$ cat src/rtl/alu32_seq.sv
// alu32_seq: command sequencer that initiates operations on an alu32.
// It accepts tagged requests and screens out illegal ones before they reach
// the ALU. It holds operands for a fixed latency, then returns the captured
// result, high word and NZVC flags over a valid/ready response port.
module alu32_seq #(
    parameter int LATENCY = 1
) (
    input  logic        clk,
    input  logic        rst,
    // command port
    input  logic        cmd_valid,
    output logic        cmd_ready,
    input  logic [3:0]  cmd_op,
    input  logic [31:0] cmd_a,
    input  logic [31:0] cmd_b,
    input  logic [3:0]  cmd_tag,
    // ALU drive
    output logic [31:0] alu_a,
    output logic [31:0] alu_b,
    output logic [3:0]  alu_op,
    // ALU observation
    input  logic [31:0] alu_result,
    input  logic [31:0] alu_mul_hi,
    input  logic        alu_n,
    input  logic        alu_z,
    input  logic        alu_v,
    input  logic        alu_c,
    // response port
    output logic        rsp_valid,
    input  logic        rsp_ready,
    output logic [31:0] rsp_result,
    output logic [31:0] rsp_hi,
    output logic [3:0]  rsp_flags,
    output logic [3:0]  rsp_tag,
    output logic        rsp_err,
    output logic [15:0] done_count
);

    // The counter counts down to zero, so LATENCY cycles of hold need LATENCY-1.
    localparam logic [3:0] CntLoad = 4'(LATENCY - 1);

    localparam logic [3:0] OpDiv = 4'b0011;

    typedef enum logic [1:0] {
        IDLE = 2'd0,
        WAIT = 2'd1,
        RESP = 2'd2
    } state_t;

    state_t      state_q, state_d;
    logic [3:0]  cnt_q, cnt_d;
    logic [15:0] done_q, done_d;
    logic [31:0] alu_a_q, alu_a_d;
    logic [31:0] alu_b_q, alu_b_d;
    logic [3:0]  alu_op_q, alu_op_d;
    logic [31:0] rsp_result_q, rsp_result_d;
    logic [31:0] rsp_hi_q, rsp_hi_d;
    logic [3:0]  rsp_flags_q, rsp_flags_d;
    logic [3:0]  rsp_tag_q, rsp_tag_d;
    logic        rsp_err_q, rsp_err_d;

    logic        accept;
    logic        op_illegal;
    logic        div_zero;

    // Ready depends only on state, but is forced low for as long as reset is held.
    assign cmd_ready  = (state_q == IDLE) && !rst;
    assign accept     = cmd_valid && cmd_ready;
    assign op_illegal = (cmd_op[3:2] == 2'b11);
    assign div_zero   = (cmd_op == OpDiv) && (cmd_b == 32'd0);

    // Next-state logic: screen and launch commands, run the latency count, retire responses.
    always_comb begin
        state_d      = state_q;
        cnt_d        = cnt_q;
        done_d       = done_q;
        alu_a_d      = alu_a_q;
        alu_b_d      = alu_b_q;
        alu_op_d     = alu_op_q;
        rsp_result_d = rsp_result_q;
        rsp_hi_d     = rsp_hi_q;
        rsp_flags_d  = rsp_flags_q;
        rsp_tag_d    = rsp_tag_q;
        rsp_err_d    = rsp_err_q;

        case (state_q)
            IDLE: begin
                if (accept) begin
                    rsp_tag_d = cmd_tag;
                    if (op_illegal) begin
                        rsp_result_d = 32'd0;
                        rsp_hi_d     = 32'd0;
                        rsp_flags_d  = 4'b0000;
                        rsp_err_d    = 1'b1;
                        state_d      = RESP;
                    end else if (div_zero) begin
                        rsp_result_d = 32'hFFFF_FFFF;
                        rsp_hi_d     = 32'd0;
                        rsp_flags_d  = 4'b0000;
                        rsp_err_d    = 1'b1;
                        state_d      = RESP;
                    end else begin
                        alu_a_d  = cmd_a;
                        alu_b_d  = cmd_b;
                        alu_op_d = cmd_op;
                        cnt_d    = CntLoad;
                        state_d  = WAIT;
                    end
                end
            end
            WAIT: begin
                if (cnt_q == 4'd0) begin
                    rsp_result_d = alu_result;
                    rsp_hi_d     = alu_mul_hi;
                    rsp_flags_d  = {alu_n, alu_z, alu_v, alu_c};
                    rsp_err_d    = 1'b0;
                    state_d      = RESP;
                end else begin
                    cnt_d = cnt_q - 4'd1;
                end
            end
            RESP: begin
                if (rsp_ready) begin
                    done_d  = done_q + 16'd1;
                    state_d = IDLE;
                end
            end
            default: begin
                state_d = IDLE;
            end
        endcase
    end

    // State and datapath registers; reset clears everything and drops any in-flight command.
    always_ff @(posedge clk or posedge rst) begin
        if (rst) begin
            state_q      <= IDLE;
            cnt_q        <= 4'd0;
            done_q       <= 16'd0;
            alu_a_q      <= 32'd0;
            alu_b_q      <= 32'd0;
            alu_op_q     <= 4'd0;
            rsp_result_q <= 32'd0;
            rsp_hi_q     <= 32'd0;
            rsp_flags_q  <= 4'd0;
            rsp_tag_q    <= 4'd0;
            rsp_err_q    <= 1'b0;
        end else begin
            state_q      <= state_d;
            cnt_q        <= cnt_d;
            done_q       <= done_d;
            alu_a_q      <= alu_a_d;
            alu_b_q      <= alu_b_d;
            alu_op_q     <= alu_op_d;
            rsp_result_q <= rsp_result_d;
            rsp_hi_q     <= rsp_hi_d;
            rsp_flags_q  <= rsp_flags_d;
            rsp_tag_q    <= rsp_tag_d;
            rsp_err_q    <= rsp_err_d;
        end
    end

    assign rsp_valid  = (state_q == RESP);
    assign alu_a      = alu_a_q;
    assign alu_b      = alu_b_q;
    assign alu_op     = alu_op_q;
    assign rsp_result = rsp_result_q;
    assign rsp_hi     = rsp_hi_q;
    assign rsp_flags  = rsp_flags_q;
    assign rsp_tag    = rsp_tag_q;
    assign rsp_err    = rsp_err_q;
    assign done_count = done_q;

endmodule

$ cat config.mk
export PLATFORM = asap7
export DESIGN_NAME = alu32_seq
export DESIGN_NICKNAME = d
export VERILOG_FILES = /design/src/rtl/alu32_seq.sv
export SDC_FILE = /design/constraint.sdc
export NUM_CORES = 1
export LEC_CHECK = 0
export ABC_AREA = 1
export BUFFER_PORTS_ARGS = -buffer_cell BUFx2_ASAP7_75t_R
export CAP_MARGIN = 10
export CORE_ASPECT_RATIO = 1.5
export CORE_MARGIN = 1.5
export CORE_UTILIZATION = 47
export CORNER = TC
export CTS_CLUSTER_DIAMETER = 20
export DETAILED_ROUTE_END_ITERATION = 10
export PLACE_DENSITY = 0.78
export SLEW_MARGIN = 10
export SYNTH_ARGS = -nofsm -noshare
export SYNTH_HDL_FRONTEND = slang
export SYNTH_SLANG_ARGS = --single-unit
export TNS_END_PERCENT = 30
$ cat constraint.sdc
# times in ps, capacitances in fF
create_clock -name clk -period 680 [get_ports clk]
set_input_delay 34 -clock clk [delete_from_list [all_inputs] [get_ports clk]]
set_output_delay 34 -clock clk [all_outputs]
set_load 1 [all_outputs]
Word-level counts from Yosys, hierarchy flattened --
Cells that the tools add are included.
Cells by class: bitwise gates (word level) 2, eq/ne operators 11, reduce and logical (&&, ||, !) cells 14, mux-type cells 31, add/sub/neg operators 2
Operator list (count):
- 2-to-1 mux 32 bit | 8
- case mux 32 bit (2 select lines) | 2
- zero test 32 bit | 1
- 2-to-1 mux 4 bit | 8
- adder 16 x 1 -> 16 bit, second input constant | 1
- case mux 4 bit (2 select lines) | 2
- 2-to-1 mux 2 bit | 5
- inequality test 2 bit, second input constant | 5
- AND reduction 4 bit | 2
- case mux 2 bit (3 select lines) | 1
- AND reduction 5 bit | 1
- equality test 2 bit, second input constant | 2
- equality test 4 x 2 -> 1 bit, second input constant | 1
- zero test 4 bit | 1
- 2-to-1 mux 1 bit | 4
- AND reduction 2 bit | 2
- subtractor 4 x 1 -> 4 bit, second input constant | 1
- logical AND 1 bit | 3
- inequality test 3 bit, second input constant | 1
- AND reduction 3 bit | 1
- equality test 2 x 1 -> 1 bit, second input constant | 1
- zero test 2 bit | 1
- inequality test 2 x 1 -> 1 bit, second input constant | 1
- NOT 1 bit | 2
- 3 further kinds | 3
Word-level totals: register bits 163, word-level logic and storage cells 71, bits of input ports 144, output and inout port bits 159

Longest topological paths before layout --
Gate-level depths: netlist (run 1).
depth after elaboration 6, depth in mapped cells 10, mapped depth without buffers 9

Least setup slack after synthesis (run 1) --
No wires, ideal clock.
path type input to register, start in rst, end reg rsp_result_q[10] (netlist: rsp_result[10]), arrival time 723.7 ps, data required time 657.7 ps, buffers on the path 1, path slack -66.0 ps, setup time 22.3 ps, stages 8, path through INVx1 > AO21x1 > AND3x4 > INVx1 > AOI21x1 > BUFx6f > NAND2x1 > NAND2x1
On the way: cells in the longest elaborated chain, start to end 5
Ends and longest elaborated chain:
- start: declaration | line 9 | input logic rst,
- zero test 1 bit (no source line)
- logical AND 1 bit | line 67 | assign cmd_ready = (state_q == IDLE) && !rst;
- logical AND 1 bit | line 68 | assign accept = cmd_valid && cmd_ready;
- inequality test 2 bit (no source line)
- AND reduction 4 bit (no source line)
- end signal: assignment | line 155 | rsp_result_q <= rsp_result_d;
- end: declaration | line 56 | logic [31:0] rsp_result_q, rsp_result_d;
No other way between the ends. A chain may end at the register's enable or synchronous reset.

Worst setup path after layout (run 1) --
start reg state_q[0], end reg rsp_hi_q[1] (netlist: rsp_hi[1])
On the way: cells in the longest elaborated chain, start to end 5, elaborated cells on any way between the ends 10, those cells by class eq/ne (4); mux (1); reduce/logical (5)
Ends and longest elaborated chain:
- start: declaration | line 50 | state_t state_q, state_d;
- start signal: assignment | line 149 | state_q <= state_d;
- zero test 2 bit | line 67, 86
- logical AND 1 bit | line 67
- logical AND 1 bit | line 68
- inequality test 2 bit (no source line)
- AND reduction 4 bit (no source line)
- end signal: assignment | line 156 | rsp_hi_q <= rsp_hi_d;
- end: declaration | line 57 | logic [31:0] rsp_hi_q, rsp_hi_d;
Several ways; a longest one is shown, not always the timed one.

==> results of run 1 <==
-- synth_stat cells --
cell                     instances  area, sq um
DFFASRHQNx1_ASAP7_75t_R        163         61.8
AND3x1_ASAP7_75t_R               9        0.787
BUFx3_ASAP7_75t_R               10        0.875
OA21x2_ASAP7_75t_R               3        0.306
AOI21x1_ASAP7_75t_R              9         1.05
BUFx6f_ASAP7_75t_R              10         1.46
BUFx2_ASAP7_75t_R               14         1.02
AND2x4_ASAP7_75t_R               1        0.146
OAI21x1_ASAP7_75t_R             72         8.40
INVx1_ASAP7_75t_R              173         7.57
AO21x1_ASAP7_75t_R              64         5.60
OR3x1_ASAP7_75t_R                5        0.437
AND3x4_ASAP7_75t_R               1        0.204
XOR2x2_ASAP7_75t_R              10         1.60
AND2x2_ASAP7_75t_R              41         3.59
INVx3_ASAP7_75t_R                1       0.0729
NAND3x1_ASAP7_75t_R              5        0.802
NOR3x1_ASAP7_75t_R               2        0.321
NOR2x1_ASAP7_75t_R              38         3.32
INVx2_ASAP7_75t_R                1       0.0583
NOR2x2_ASAP7_75t_R               2        0.292
TIEHIx1_ASAP7_75t_R              1       0.0437
NAND2x2_ASAP7_75t_R              3        0.437
AO21x2_ASAP7_75t_R              11         1.12
NAND2x1_ASAP7_75t_R            193         16.9
-- repair_timing --
action / in CTS / in global routing
hold buffers: 276 / 18
resized for setup: 0 / 0
endpoints found under the hold margin: 143 / 49
-- cells in the final DEF (no fill, tap or decap) --
| cell | netlist | final |
|---|---|---|
| TIEHIx1_ASAP7_75t_R | 1 | 163 |
| BUFx3_ASAP7_75t_R | 10 | 5 |
| AO21x1_ASAP7_75t_R | 64 | 64 |
| INVx1_ASAP7_75t_R | 173 | 172 |
| AND3x4_ASAP7_75t_R | 1 | 1 |
| AOI21x1_ASAP7_75t_R | 9 | 9 |
| INVx4_ASAP7_75t_R | 0 | 5 |
| NOR3x1_ASAP7_75t_R | 2 | 2 |
| NOR2x2_ASAP7_75t_R | 2 | 2 |
| OAI21x1_ASAP7_75t_R | 72 | 72 |
| INVx2_ASAP7_75t_R | 1 | 1 |
| INVx6_ASAP7_75t_R | 0 | 1 |
| OR3x1_ASAP7_75t_R | 5 | 5 |
| INVx5_ASAP7_75t_R | 0 | 2 |
| AND2x2_ASAP7_75t_R | 41 | 41 |
| NAND2x1_ASAP7_75t_R | 193 | 193 |
| BUFx2_ASAP7_75t_R | 14 | 597 |
| DFFASRHQNx1_ASAP7_75t_R | 163 | 163 |
| NOR2x1_ASAP7_75t_R | 38 | 38 |
| BUFx10_ASAP7_75t_R | 0 | 19 |
| BUFx4_ASAP7_75t_R | 0 | 1 |
| AO21x2_ASAP7_75t_R | 11 | 11 |
| NAND3x1_ASAP7_75t_R | 5 | 5 |
| BUFx6f_ASAP7_75t_R | 10 | 1 |
| NAND2x2_ASAP7_75t_R | 3 | 3 |
| INVx3_ASAP7_75t_R | 1 | 3 |
| AND2x4_ASAP7_75t_R | 1 | 1 |
| OA21x2_ASAP7_75t_R | 3 | 3 |
| BUFx8_ASAP7_75t_R | 0 | 2 |
| XOR2x2_ASAP7_75t_R | 10 | 10 |
| AND3x1_ASAP7_75t_R | 9 | 9 |
-- cell type report --
class                      count  area, sq um  area share [%]
sequential                   163         61.8            35.2
multi-input combinational    469         45.3            25.8
timing repair buffer         602         44.0            25.1
inverter                     175         7.74            4.42
tie                          163         7.13            4.07
clock buffer                  23         4.40            2.51
tap                          142         4.14            2.36
clock inverter                 9        0.816           0.466
-- layer usage --
metal | routed length [microns] | share of wire, % | up-vias
M1 | - | - | 3843
M2 | 959 | 30 | 5329
M3 | 1650 | 51 | 824
M4 | 483 | 15 | 159
M5 | 150 | 4.6 | 0
M6 | 0 | 0 | 0
M7 | 0 | 0 | -
-- kinds of logic (layout without fill, tap and decap cells) --
logic type | Yosys count | after routing
buf+inv | 209 | 809
flops | 163 | 163
xor+xnor | 10 | 10
simple gates | 300 | 300
compound gates | 159 | 159
other cells | 1 | 163
-- worst paths after layout --
kind / from / end / slack, ps / cells after the start
min in group clk: cmd_b[10] / alu_b[10]$_DFFE_PP0P_ / 4 / 5
max in group asynchronous: rst / alu_b[9]$_DFFE_PP0P_ / 487 / 4
worst min register to register: alu_a[18]$_DFFE_PP0P_ / alu_a[18]$_DFFE_PP0P_ / 56 / 1
worst max-delay path: state_q[0]$_DFFE_PP0P_ / rsp_hi[1]$_DFFE_PP0P_ / 220 / 7
worst min-delay path: rst / alu_b[31]$_DFFE_PP0P_ / 0.4 / 3
worst max register to register: state_q[0]$_DFFE_PP0P_ / rsp_hi[1]$_DFFE_PP0P_ / 220 / 7
-- per-stage QoR --
stage	setup slack (ps)	hold WS, ps	util [%]	instances
CTS	227	0.123	70.3	1728
global placement	231	56.0	60.1	1420
finish	220	0.377	70.9	1746
floorplan	198	41.0	-	1004
detailed placement	227	56.5	60.1	1420
global route	205	-2.13	70.9	1746
-- sequential cells by signal, summed over array words and instances (netlist names) --
name        cells
cnt_q           4
done_count     16
rsp_hi         32
state_q         2
rsp_result     32
rsp_flags       4
alu_a          32
alu_b          32
rsp_err         1
alu_op          4
rsp_tag         4
-- worst max-delay path, stage by stage (launching register included) --
cell	delay, ps
DFFASRHQNx1_ASAP7_75t_R	74
INVx2_ASAP7_75t_R	21
NAND2x2_ASAP7_75t_R	17
INVx1_ASAP7_75t_R	62
BUFx3_ASAP7_75t_R	53
AND3x1_ASAP7_75t_R	127
AND2x2_ASAP7_75t_R	50
AO21x1_ASAP7_75t_R	19
-- where the power goes --
part	switching [mW]	internal, mW
Clock	0.112	0.139
Sequential	0.0777	0.455
Combinational	0.321	0.283
==> Flow_metrics.wiki, run 1 <==
{| class="wikitable"
! Metric !! Value
|-
| Sum Neg Setup Slack || 0 ps
|-
| Largest net degree at the start of global routing || 93
|-
| CTS sink count || 163
|-
| Routed length per instance || around 1.9 microns
|-
| Max_slew headroom || between 10 and 15%
|-
| Type of element launching the critical path || flop
|-
| Total Nets Final || 1735
|-
| Portion of the post-synthesis area used by sequential elements || between 50% and 60%
|-
| Result of the run || finished, final reports clean
|-
| Slew at the pin with the worst max-slew slack || 275 ps
|-
| Share of the clock period used by the worst path || 67.7%
|-
| Core area || around 250 sq um
|-
| Deepest level of the CTS H-tree || 4
|-
| Number of flip-flops and latches in the synthesized netlist || about 160
|-
| Kind of end point of the critical path || flop
|-
| Cell chosen for the clock root || BUFx4_ASAP7_75t_R
|-
| Layer with the highest usage || M3
|-
| Synthesized instance count || around 840
|-
| Compound-cell area share of the yosys netlist || between 10 and 15%
|-
| Number of detailed-route iterations in the first pass || 4
|-
| Share of synthesized cell area in full adder, half adder and majority cells || 0%
|-
| Antenna Diode Count || 0
|-
| Post-route cell area || roughly 180 sq um
|-
| Number of global-route vias before repair || 9758
|-
| Num rows || between 70 and 80
|-
| Remaining DRCs || 0
|-
| Global-route total usage across every layer || about 11%
|-
| Number of buffers inserted during clock tree synthesis || 17
|-
| Achievable Freq || around 2200 MHz
|-
| Critical path class || reg2reg
|-
| Share of post-route cells with drive strength above 1 || between 40% and 50%
|-
| Number of filler instances in the final layout || between 1000 and 1500
|-
| Total power after layout || 1.39 mW
|-
| Die height || around 22 microns
|-
| Effective utilization at floorplan || between 40% and 50%
|-
| Post-DP HPWL || 2160 microns
|-
| Number of vias per cell || roughly 5.8
|-
| First-pass GRT wire length || 5000 microns
|-
| Post-Place Cell Area || approximately 150 sq um
|-
| TritonCTS clock tree || done
|-
| I/O pins || just over 300
|-
| Clock Skew || 5.35 ps
|-
| Worst-Skew Late Latency || ~87 ps
|-
| Post-CTS Setup Inserts || 0
|-
| M2 demand-to-capacity share in global routing || 21.3%
|-
| Post-layout min period || around 460 ps
|-
| Area Overhead vs Synth || 48.4%
|-
| Die width || between 15 and 20 microns
|-
| Static leakage || 127 nW
|-
| Crit path required time || 745 ps
|-
| Warning count from the yosys run || 1
|-
| Worst path arrival time || roughly 530 ps
|-
| Clock transition at the registers of the reported paths || roughly 17 ps
|-
| Hold Vio Cnt, Final || 0
|-
| Classification of the worst-slack hold path || in2async
|-
| Routability cong. || roughly 0.56
|-
| Xor/xnor share of the synthesized area || 1.36%
|-
| M4 layer usage reported by global route || 5.55%
|-
| Basic-gate share of the synthesized area counting and, or, nand and nor cells || 23.0%
|-
| Leftover overflow at the end of global routing || 0
|-
| Dominant combinational cell family by area after synthesis || simple AND/OR/NAND/NOR gates
|-
| DIE AREA || between 300 and 400 sq um
|-
| Final Slew Violations || 0
|-
| Fraction of M3 tracks used by global routing || 23.2%
|-
| Maximum fanout along the worst path || 37
|-
| Unrepaired setup endpoints after global routing || no
|-
| Maximum capacitance violations || 0
|-
| Max rail drop VDD || approximately 2.3 mV
|-
| Synth unique cells || 25
|-
| Setup violators final || 0
|-
| Buffers added on ports || 302
|-
| Via count of the routed design || 10200
|-
| Total routed wirelength || between 3000 and 4000 microns
|-
| Power Density || just under 8000 nW/um^2
|-
| Combined area of all synthesized cells || 118 sq um
|-
| Maximum root-to-sink buffer count || 2
|-
| Routed Antenna Nets || 0
|-
| Post-Synthesis Mean Instance Area || ~0.14 sq um
|-
| DRC marker count from the first detailed-route iteration || ~250
|}
Power figures use the tool's default switching activity.
==> run 2, diff against run 1 <==
--- a/config.mk
+++ b/config.mk
@@ -10,11 +10,11 @@
 export CAP_MARGIN = 10
 export CORE_ASPECT_RATIO = 1.5
 export CORE_MARGIN = 1.5
-export CORE_UTILIZATION = 47
+export CORE_UTILIZATION = 52
 export CORNER = TC
 export CTS_CLUSTER_DIAMETER = 20
 export DETAILED_ROUTE_END_ITERATION = 10
-export PLACE_DENSITY = 0.78
+export PLACE_DENSITY = 0.82
 export SLEW_MARGIN = 10
 export SYNTH_ARGS = -nofsm -noshare
 export SYNTH_HDL_FRONTEND = slang
==> constraint.sdc (replaced) <==
# times in ps, capacitances in fF
create_clock -name clk -period 450 [get_ports clk]
set_input_delay 22.5 -clock clk [delete_from_list [all_inputs] [get_ports clk]]
set_output_delay 22.5 -clock clk [all_outputs]
set_load 1 [all_outputs]
==> Flow_metrics.wiki, run 2 (same netlist as run 1, synthesis figures left out) <==
{| class="wikitable"
! Metric !! Value
|-
| Routed length per instance || 2.00 microns (+7.4%)
|-
| Critical-path cell list || NAND2x2 -> NOR2x2 -> AND2x4 -> INVx3 -> NOR2x2 -> BUFx6f -> NAND2x1 -> BUFx2 -> OAI21x1
|-
| Number of detailed-route iterations in the first pass || 6 (+2)
|-
| Maximum root-to-sink buffer count || 2 (unchanged)
|-
| Min-delay src || cmd_valid
|-
| Hold Vio Cnt, Final || 0 (unchanged)
|-
| End of the worst hold path || cnt_q[0]$_DFFE_PP0P_
|-
| DRC marker count from the first detailed-route iteration || 236 (-4.5%)
|-
| Post-route cell area || 181 sq um (+3.0%)
|-
| Setup violators final || 0 (unchanged)
|-
| M4 wire len || 512 microns (+6.0%)
|-
| Total M3 wirelength after detailed routing || 1870 microns (+13%)
|-
| Worst Slack Setup Final || 74.1 ps (-145 ps)
|-
| Net Switching || 0.793 mW (+55%)
|-
| Clock Skew || 4.97 ps (-0.384 ps)
|-
| Most numerous cell on the critical path || NOR2x2_ASAP7_75t_R
|-
| Internal Dissipation || 1.35 mW (+54%)
|-
| Effective utilization at floorplan || 53.3% (+5.5 points)
|-
| Delay of the slowest cell on the worst path || 84 ps (-43 ps)
|-
| Post-layout min period || 376 ps (-84.6 ps)
|-
| Area Overhead vs Synth || 52.8%
|-
| Unrepaired setup endpoints after global routing || no
|-
| Crit path required time || 527 ps (-218 ps)
|-
| Number of vias per cell || 6.03 (+3.7%)
|-
| Most frequent standard cell in the layout excluding fill and tap cells || BUFx2_ASAP7_75t_R
|-
| Type of element launching the critical path || flop
|-
| First-pass GRT wire length || 5340 microns (+6.7%)
|-
| Gate power share || 44.2% (+0.7 points)
|-
| Sum Neg Setup Slack || 0 ps (unchanged)
|-
| Cell depth of the worst flop-to-flop path || 9 (+2)
|-
| Largest net degree at the start of global routing || 70 (-25%)
|-
| Result of the run || finished, final reports clean
|-
| Power Density || 11900 nW/um^2 (+50%)
|-
| Wire length the detailed router placed on M2 || 1050 microns (+9.8%)
|-
| Clock transition at the registers of the reported paths || 16 ps (-2 ps)
|-
| Post-Place Cell Area || 149 sq um (+0.20%)
|-
| Share of the clock period used by the worst path || 83.5% (+16 points)
|-
| Maximum fanout along the worst path || 47 (+27%)
|-
| Worst R2R End || alu_b[11]$_DFFE_PP0P_
|-
| Most frequent cells in the layout || 667 x BUFx2_ASAP7_75t_R, 193 x NAND2x1_ASAP7_75t_R, 172 x INVx1_ASAP7_75t_R, 163 x DFFASRHQNx1_ASAP7_75t_R, 163 x TIEHIx1_ASAP7_75t_R
|-
| Post-CTS Setup Inserts || 0 (unchanged)
|-
| Number of filler instances in the final layout || 815 (-27%)
|-
| Die height || 21.5 microns (-4.3%)
|-
| Buffers added on ports || 302 (unchanged)
|-
| Antenna Diode Count || 0 (unchanged)
|-
| Achievable Freq || 2660 MHz (+23%)
|-
| Total Nets Final || 1806 (+4.1%)
|-
| Classification of the worst-slack hold path || in2reg
|-
| Cell chosen for the clock root || BUFx4_ASAP7_75t_R
|-
| Total power after layout || 2.14 mW (+54%)
|-
| Number of buffer and inverter instances along the worst setup path || 3 (unchanged)
|-
| Total routed wirelength || 3610 microns (+11%)
|-
| Part of the total power dissipated in sequential elements || 38.0% (-0.4 points)
|-
| Number of global-route vias before repair || 10200 (+4.5%)
|-
| Deepest level of the CTS H-tree || 4 (unchanged)
|-
| Core area || 222 sq um (-10%)
|-
| DIE AREA || 329 sq um (-8.1%)
|-
| CTS sink count || 163 (unchanged)
|-
| TritonCTS clock tree || done
|-
| Slew at the pin with the worst max-slew slack || 238 ps (-37.2 ps)
|-
| Final Core Density || 81.4% (+11 points)
|-
| Area of the multi-input gates || 45.3 sq um (unchanged)
|-
| Num rows || 67 (-5.6%)
|-
| Worst hold path depth || 5
|-
| Net switching share of the total power || 37.0% (+0.22 points)
|-
| Worst path arrival time || 453 ps (-73 ps)
|-
| Leftover overflow at the end of global routing || 0 (unchanged)
|-
| Remaining DRCs || 0 (unchanged)
|-
| Worst Setup Slack post-DPL || 102 ps (-125 ps)
|-
| Global-route total usage across every layer || 12.8% (+1.8 points)
|-
| Clock Power Share || 17.8% (-0.3 points)
|-
| Die width || 15.3 microns (-4.0%)
|-
| Routed Antenna Nets || 0 (unchanged)
|-
| Worst path depth || 9 (+2)
|-
| Critical Path Slowest Stage Cell || DFFASRHQNx1_ASAP7_75t_R
|-
| I/O pins || 303 (unchanged)
|-
| Share of post-route cells with drive strength above 1 || 46.6% (+2.4 points)
|-
| Worst-Skew Late Latency || 85 ps (-2 ps)
|-
| R2R setup slack || 74 ps (-145 ps)
|-
| Startpoint of the lowest-slack register-to-register path || state_q[1]$_DFFE_PP0P_
|-
| Kind of end point of the critical path || flop
|-
| Critical path's top delay family || simple AND/OR/NAND/NOR gates
|-
| Number of buffers inserted during clock tree synthesis || 17 (unchanged)
|-
| Max_slew headroom || 25.6% (+12 points)
|-
| Static leakage || 135 nW (+6.1%)
|-
| Final Slew Violations || 0 (unchanged)
|-
| Area of all sequential standard cells || 61.8 sq um (unchanged)
|-
| Maximum capacitance violations || 0 (unchanged)
|-
| Routability cong. || 0.583 (+4.1%)
|-
| Critical path class || reg2reg
|-
| Via count of the routed design || 10900 (+7.4%)
|-
| Max rail drop VDD || 3.95 mV (+71%)
|-
| Post-DP HPWL || 2110 microns (-2.8%)
|}
==> run 2: cell types whose count changed in the layout (fill, tap and decap cells not counted) <==
cell,before,now
BUFx3_ASAP7_75t_R,5,6
BUFx2_ASAP7_75t_R,597,667
BUFx6f_ASAP7_75t_R,1,4
BUFx10_ASAP7_75t_R,19,20
INVx5_ASAP7_75t_R,2,0
INVx4_ASAP7_75t_R,5,3
==> run 2: area by class of cell <==
cell class	instances	area share, %
clock buffer	27	2.67
clock inverter	5	0.242
inverter	175	4.29
multi-input combinational	469	25.1
sequential	163	34.2
tap	134	2.16
tie	163	3.95
timing repair buffer	673	27.4
==> run 2: tightest hold or removal path, stage by stage <==
cell and delay (ps):
BUFx2_ASAP7_75t_R 21, AND2x4_ASAP7_75t_R 22, AOI21x1_ASAP7_75t_R 14, NAND2x1_ASAP7_75t_R 12, NAND2x1_ASAP7_75t_R 8
==> run 2: worst max-delay path by stage <==
stage / from / to
floorplan: rst / rsp_result[10]$_DFFE_PP0P_
detailed placement: state_q[1]$_DFFE_PP0P_ / alu_op[2]$_DFFE_PP0P_
CTS: state_q[1]$_DFFE_PP0P_ / alu_b[11]$_DFFE_PP0P_
global placement: state_q[1]$_DFFE_PP0P_ / alu_op[2]$_DFFE_PP0P_
global route: state_q[1]$_DFFE_PP0P_ / alu_b[11]$_DFFE_PP0P_
finish: state_q[1]$_DFFE_PP0P_ / alu_b[11]$_DFFE_PP0P_
==> run 2: per-stage QoR <==
| stage | hold WS [ps] | instances |
|---|---|---|
| floorplan | 29.5 | 1004 |
| global placement | 47.7 | 1416 |
| detailed placement | 48.3 | 1416 |
| CTS | -24.6 | 1739 |
| global route | 0.680 | 1809 |
| finish | 1.37 | 1809 |
==> run 2: power groups by stage <==
stage	clock, mW	sequential (mW)	combinational [mW]
after CTS	0.383	0.802	0.914
after detailed placement	0	0.810	0.860
after global placement	0	0.808	0.852
after floorplan	0	0.796	0.576
final	0.381	0.814	0.945
after global routing	0.395	0.822	0.995
==> run 2: metal layers <==
| layer | global-route usage (%) | share of wire, % |
|---|---|---|
| M6 | 0 | 0 |
| M3 | 27.6 | 52 |
| M7 | 0 | 0 |
| M5 | 3.89 | 4.7 |
| M2 | 24.9 | 29 |
| M4 | 5.99 | 14 |
==> run 2: timing repair <==
action                                 4_1_cts  5_1_grt
endpoints found under the hold margin      188       35
hold buffers                               291       70
gates resized for setup                      0        0
==> run 3, diff against run 2 <==
==> constraint.sdc (replaced) <==
# times in ps, capacitances in fF
create_clock -name clk -period 375 [get_ports clk]
set_input_delay 18.75 -clock clk [delete_from_list [all_inputs] [get_ports clk]]
set_output_delay 18.75 -clock clk [all_outputs]
set_load 1 [all_outputs]
==> Flow_metrics.wiki, run 3 (same netlist as run 1, synthesis figures left out) <==
{| class="wikitable"
! Metric !! Value
|-
| Global-route total usage across every layer || 12.8% (+0.071 points)
|-
| Post-CTS Setup Inserts || 0 (unchanged)
|-
| Delay of the slowest cell on the worst path || 85 ps (about the same)
|-
| Post-route cell area || 181 sq um (+0.40%)
|-
| First-pass GRT wire length || 5340 microns (about the same)
|-
| Clock transition at the registers of the reported paths || 16 ps (about the same)
|-
| Final Slew Violations || 0 (unchanged)
|-
| Setup violators final || 0 (unchanged)
|-
| Deepest level of the CTS H-tree || 4 (unchanged)
|-
| Worst path arrival time || 449 ps (-4 ps)
|-
| Hold Vio Cnt, Final || 3 (+3)
|-
| Antenna Diode Count || 0 (unchanged)
|-
| Remaining DRCs || 0 (unchanged)
|-
| Worst hold margin || -1.91 ps (-3.28 ps)
|-
| DIE AREA || 329 sq um (unchanged)
|-
| Total power after layout || 2.58 mW (+20%)
|-
| Die width || 15.3 microns (unchanged)
|-
| Number of global-route vias before repair || 10000 (-1.8%)
|-
| Static leakage || 136 nW (+0.62%)
|-
| Kind of end point of the critical path || flop
|-
| Power Density || 14200 nW/um^2 (+20%)
|-
| Crit path required time || 453 ps (-73 ps)
|-
| Maximum root-to-sink buffer count || 2 (unchanged)
|-
| Num rows || 67 (unchanged)
|-
| TritonCTS clock tree || done
|-
| Number of filler instances in the final layout || 838 (+2.8%)
|-
| Failing checks || hold timing
|-
| Critical path class || reg2reg
|-
| Number of vias per cell || 6.11 (+1.2%)
|-
| Total Nets Final || 1816 (+0.55%)
|-
| Routability cong. || 0.577 (-1.1%)
|-
| CTS sink count || 163 (unchanged)
|-
| Critical-path cell list || NAND2x2 -> NOR2x2 -> AND2x4 -> INVx3 -> NOR2x2 -> BUFx4 -> NAND2x1 -> BUFx2 -> OAI21x1 -> BUFx2
|-
| DRC marker count from the first detailed-route iteration || 256 (+8.5%)
|-
| Area Overhead vs Synth || 53.4%
|-
| Via count of the routed design || 11100 (+1.7%)
|-
| Share of the clock period used by the worst path || 98.8% (+15 points)
|-
| Max rail drop VDD || 4.68 mV (+18%)
|-
| Leftover overflow at the end of global routing || 0 (unchanged)
|-
| Critical Path Slowest Stage Cell || DFFASRHQNx1_ASAP7_75t_R
|-
| Routed Antenna Nets || 0 (unchanged)
|-
| Number of detailed-route iterations in the first pass || 6 (unchanged)
|-
| Type of element launching the critical path || flop
|-
| Most frequent cells in the layout || 675 x BUFx2_ASAP7_75t_R, 193 x NAND2x1_ASAP7_75t_R, 172 x INVx1_ASAP7_75t_R, 163 x DFFASRHQNx1_ASAP7_75t_R, 163 x TIEHIx1_ASAP7_75t_R
|-
| Achievable Freq || 2700 MHz (+1.4%)
|-
| Cell chosen for the clock root || BUFx4_ASAP7_75t_R
|-
| Number of buffer and inverter instances along the worst setup path || 4 (+1)
|-
| Max_slew headroom || 34.7% (+9.2 points)
|-
| Clock Skew || 5.46 ps (+0.491 ps)
|-
| Post-DP HPWL || 2090 microns (-0.92%)
|-
| Share of post-route cells with drive strength above 1 || 46.9% (+0.29 points)
|-
| Total routed wirelength || 3690 microns (+2.2%)
|-
| Critical path's top delay family || simple AND/OR/NAND/NOR gates
|-
| Post-Place Cell Area || 149 sq um (+0.14%)
|-
| Die height || 21.5 microns (unchanged)
|-
| Classification of the worst-slack hold path || in2async
|-
| Maximum fanout along the worst path || 26 (-45%)
|-
| Slew at the pin with the worst max-slew slack || 209 ps (-29.3 ps)
|-
| Largest net degree at the start of global routing || 164 (+130%)
|-
| Buffers added on ports || 302 (unchanged)
|-
| Effective utilization at floorplan || 53.3% (unchanged)
|-
| Unrepaired setup endpoints after global routing || yes
|-
| Maximum capacitance violations || 0 (unchanged)
|-
| Most frequent standard cell in the layout excluding fill and tap cells || BUFx2_ASAP7_75t_R
|-
| Number of buffers inserted during clock tree synthesis || 17 (unchanged)
|-
| Worst-Skew Late Latency || 85 ps (about the same)
|-
| Result of the run || finished, violations left
|-
| Post-layout min period || 371 ps (-5.21 ps)
|-
| Core area || 222 sq um (unchanged)
|-
| Routed length per instance || 2.03 microns (+1.7%)
|-
| I/O pins || 303 (unchanged)
|}
==> run 3: cell types whose count changed in the layout (fill, tap and decap cells not counted), moves of 2 or more <==
cell,before,now
BUFx2_ASAP7_75t_R,667,675
INVx5_ASAP7_75t_R,0,2
BUFx4_ASAP7_75t_R,1,3
BUFx6f_ASAP7_75t_R,4,2
BUFx3_ASAP7_75t_R,6,4
==> run 3: cell type report <==
type	instances	area [sq um]	area share, %
repair buffers	683	50.4	27.8
well taps	134	3.91	2.16
clock inverters	6	0.510	0.281
flip-flops and latches	163	61.8	34.1
multi-input cells	469	45.3	25.0
clock buffers	25	4.55	2.51
inverters	175	7.74	4.27
tie cells	163	7.13	3.93
==> run 3: final timing paths <==
check	start	endpoint	slack (ps)	cells after the start
max	state_q[1]$_DFFE_PP0P_	alu_a[17]$_DFFE_PP0P_	4	10
min	rst	rsp_tag[0]$_DFFE_PP0P_	-2	4
max reg2reg	state_q[1]$_DFFE_PP0P_	alu_a[17]$_DFFE_PP0P_	4	10
min reg2reg	alu_b[7]$_DFFE_PP0P_	alu_b[7]$_DFFE_PP0P_	57	1
max in group asynchronous	rst	done_count[1]$_DFFE_PP0P_	300	4
min in group clk	cmd_a[13]	alu_a[13]$_DFFE_PP0P_	4	6
==> run 3: per-layer routing <==
layer  vias up  GRT usage [%]  wire length, microns  share of wire (%)
M1        4004              -                     -                  -
M2        5792           25.7                  1040                 28
M3        1124           27.3                  1930                 52
M4         180           5.66                   564                 15
M5           0           4.21                   156                4.2
M6           0              0                     0                  0
M7           -              0                     0                  0
==> run 3: through the flow <==
step           cells  setup TNS, ps  util [%]  worst slack (ps)  hold slack [ps]
2_1_floorplan   1004              0         -              40.5             25.7
3_3_place_gp    1417              0      67.3              60.0             44.0
3_5_place_dp    1417              0      67.3              53.4             44.5
4_1_cts         1739              0      79.1              19.4            -29.3
5_1_grt         1818          -15.2      81.8             -4.71            0.467
6_report        1818              0      81.8              4.34            -1.91
==> run 3: what timing repair did <==
action                                  4_1_cts  5_1_grt
resized for setup                             0        4
hold buffers                                291       79
hold endpoints to repair                    296      105
endpoints found under the setup margin        0        7
==> run 3: power by group <==
| group | switching (mW) | total, mW | internal, mW |
|---|---|---|---|
| Combinational | 0.615 | 1.15 | 0.539 |
| Sequential | 0.150 | 0.976 | 0.826 |
| Clock | 0.197 | 0.449 | 0.252 |
==> run 3: worst min-delay path: stages <==
cell and delay, ps:
BUFx2_ASAP7_75t_R 16, BUFx2_ASAP7_75t_R 23, INVx4_ASAP7_75t_R 9, BUFx10_ASAP7_75t_R 54
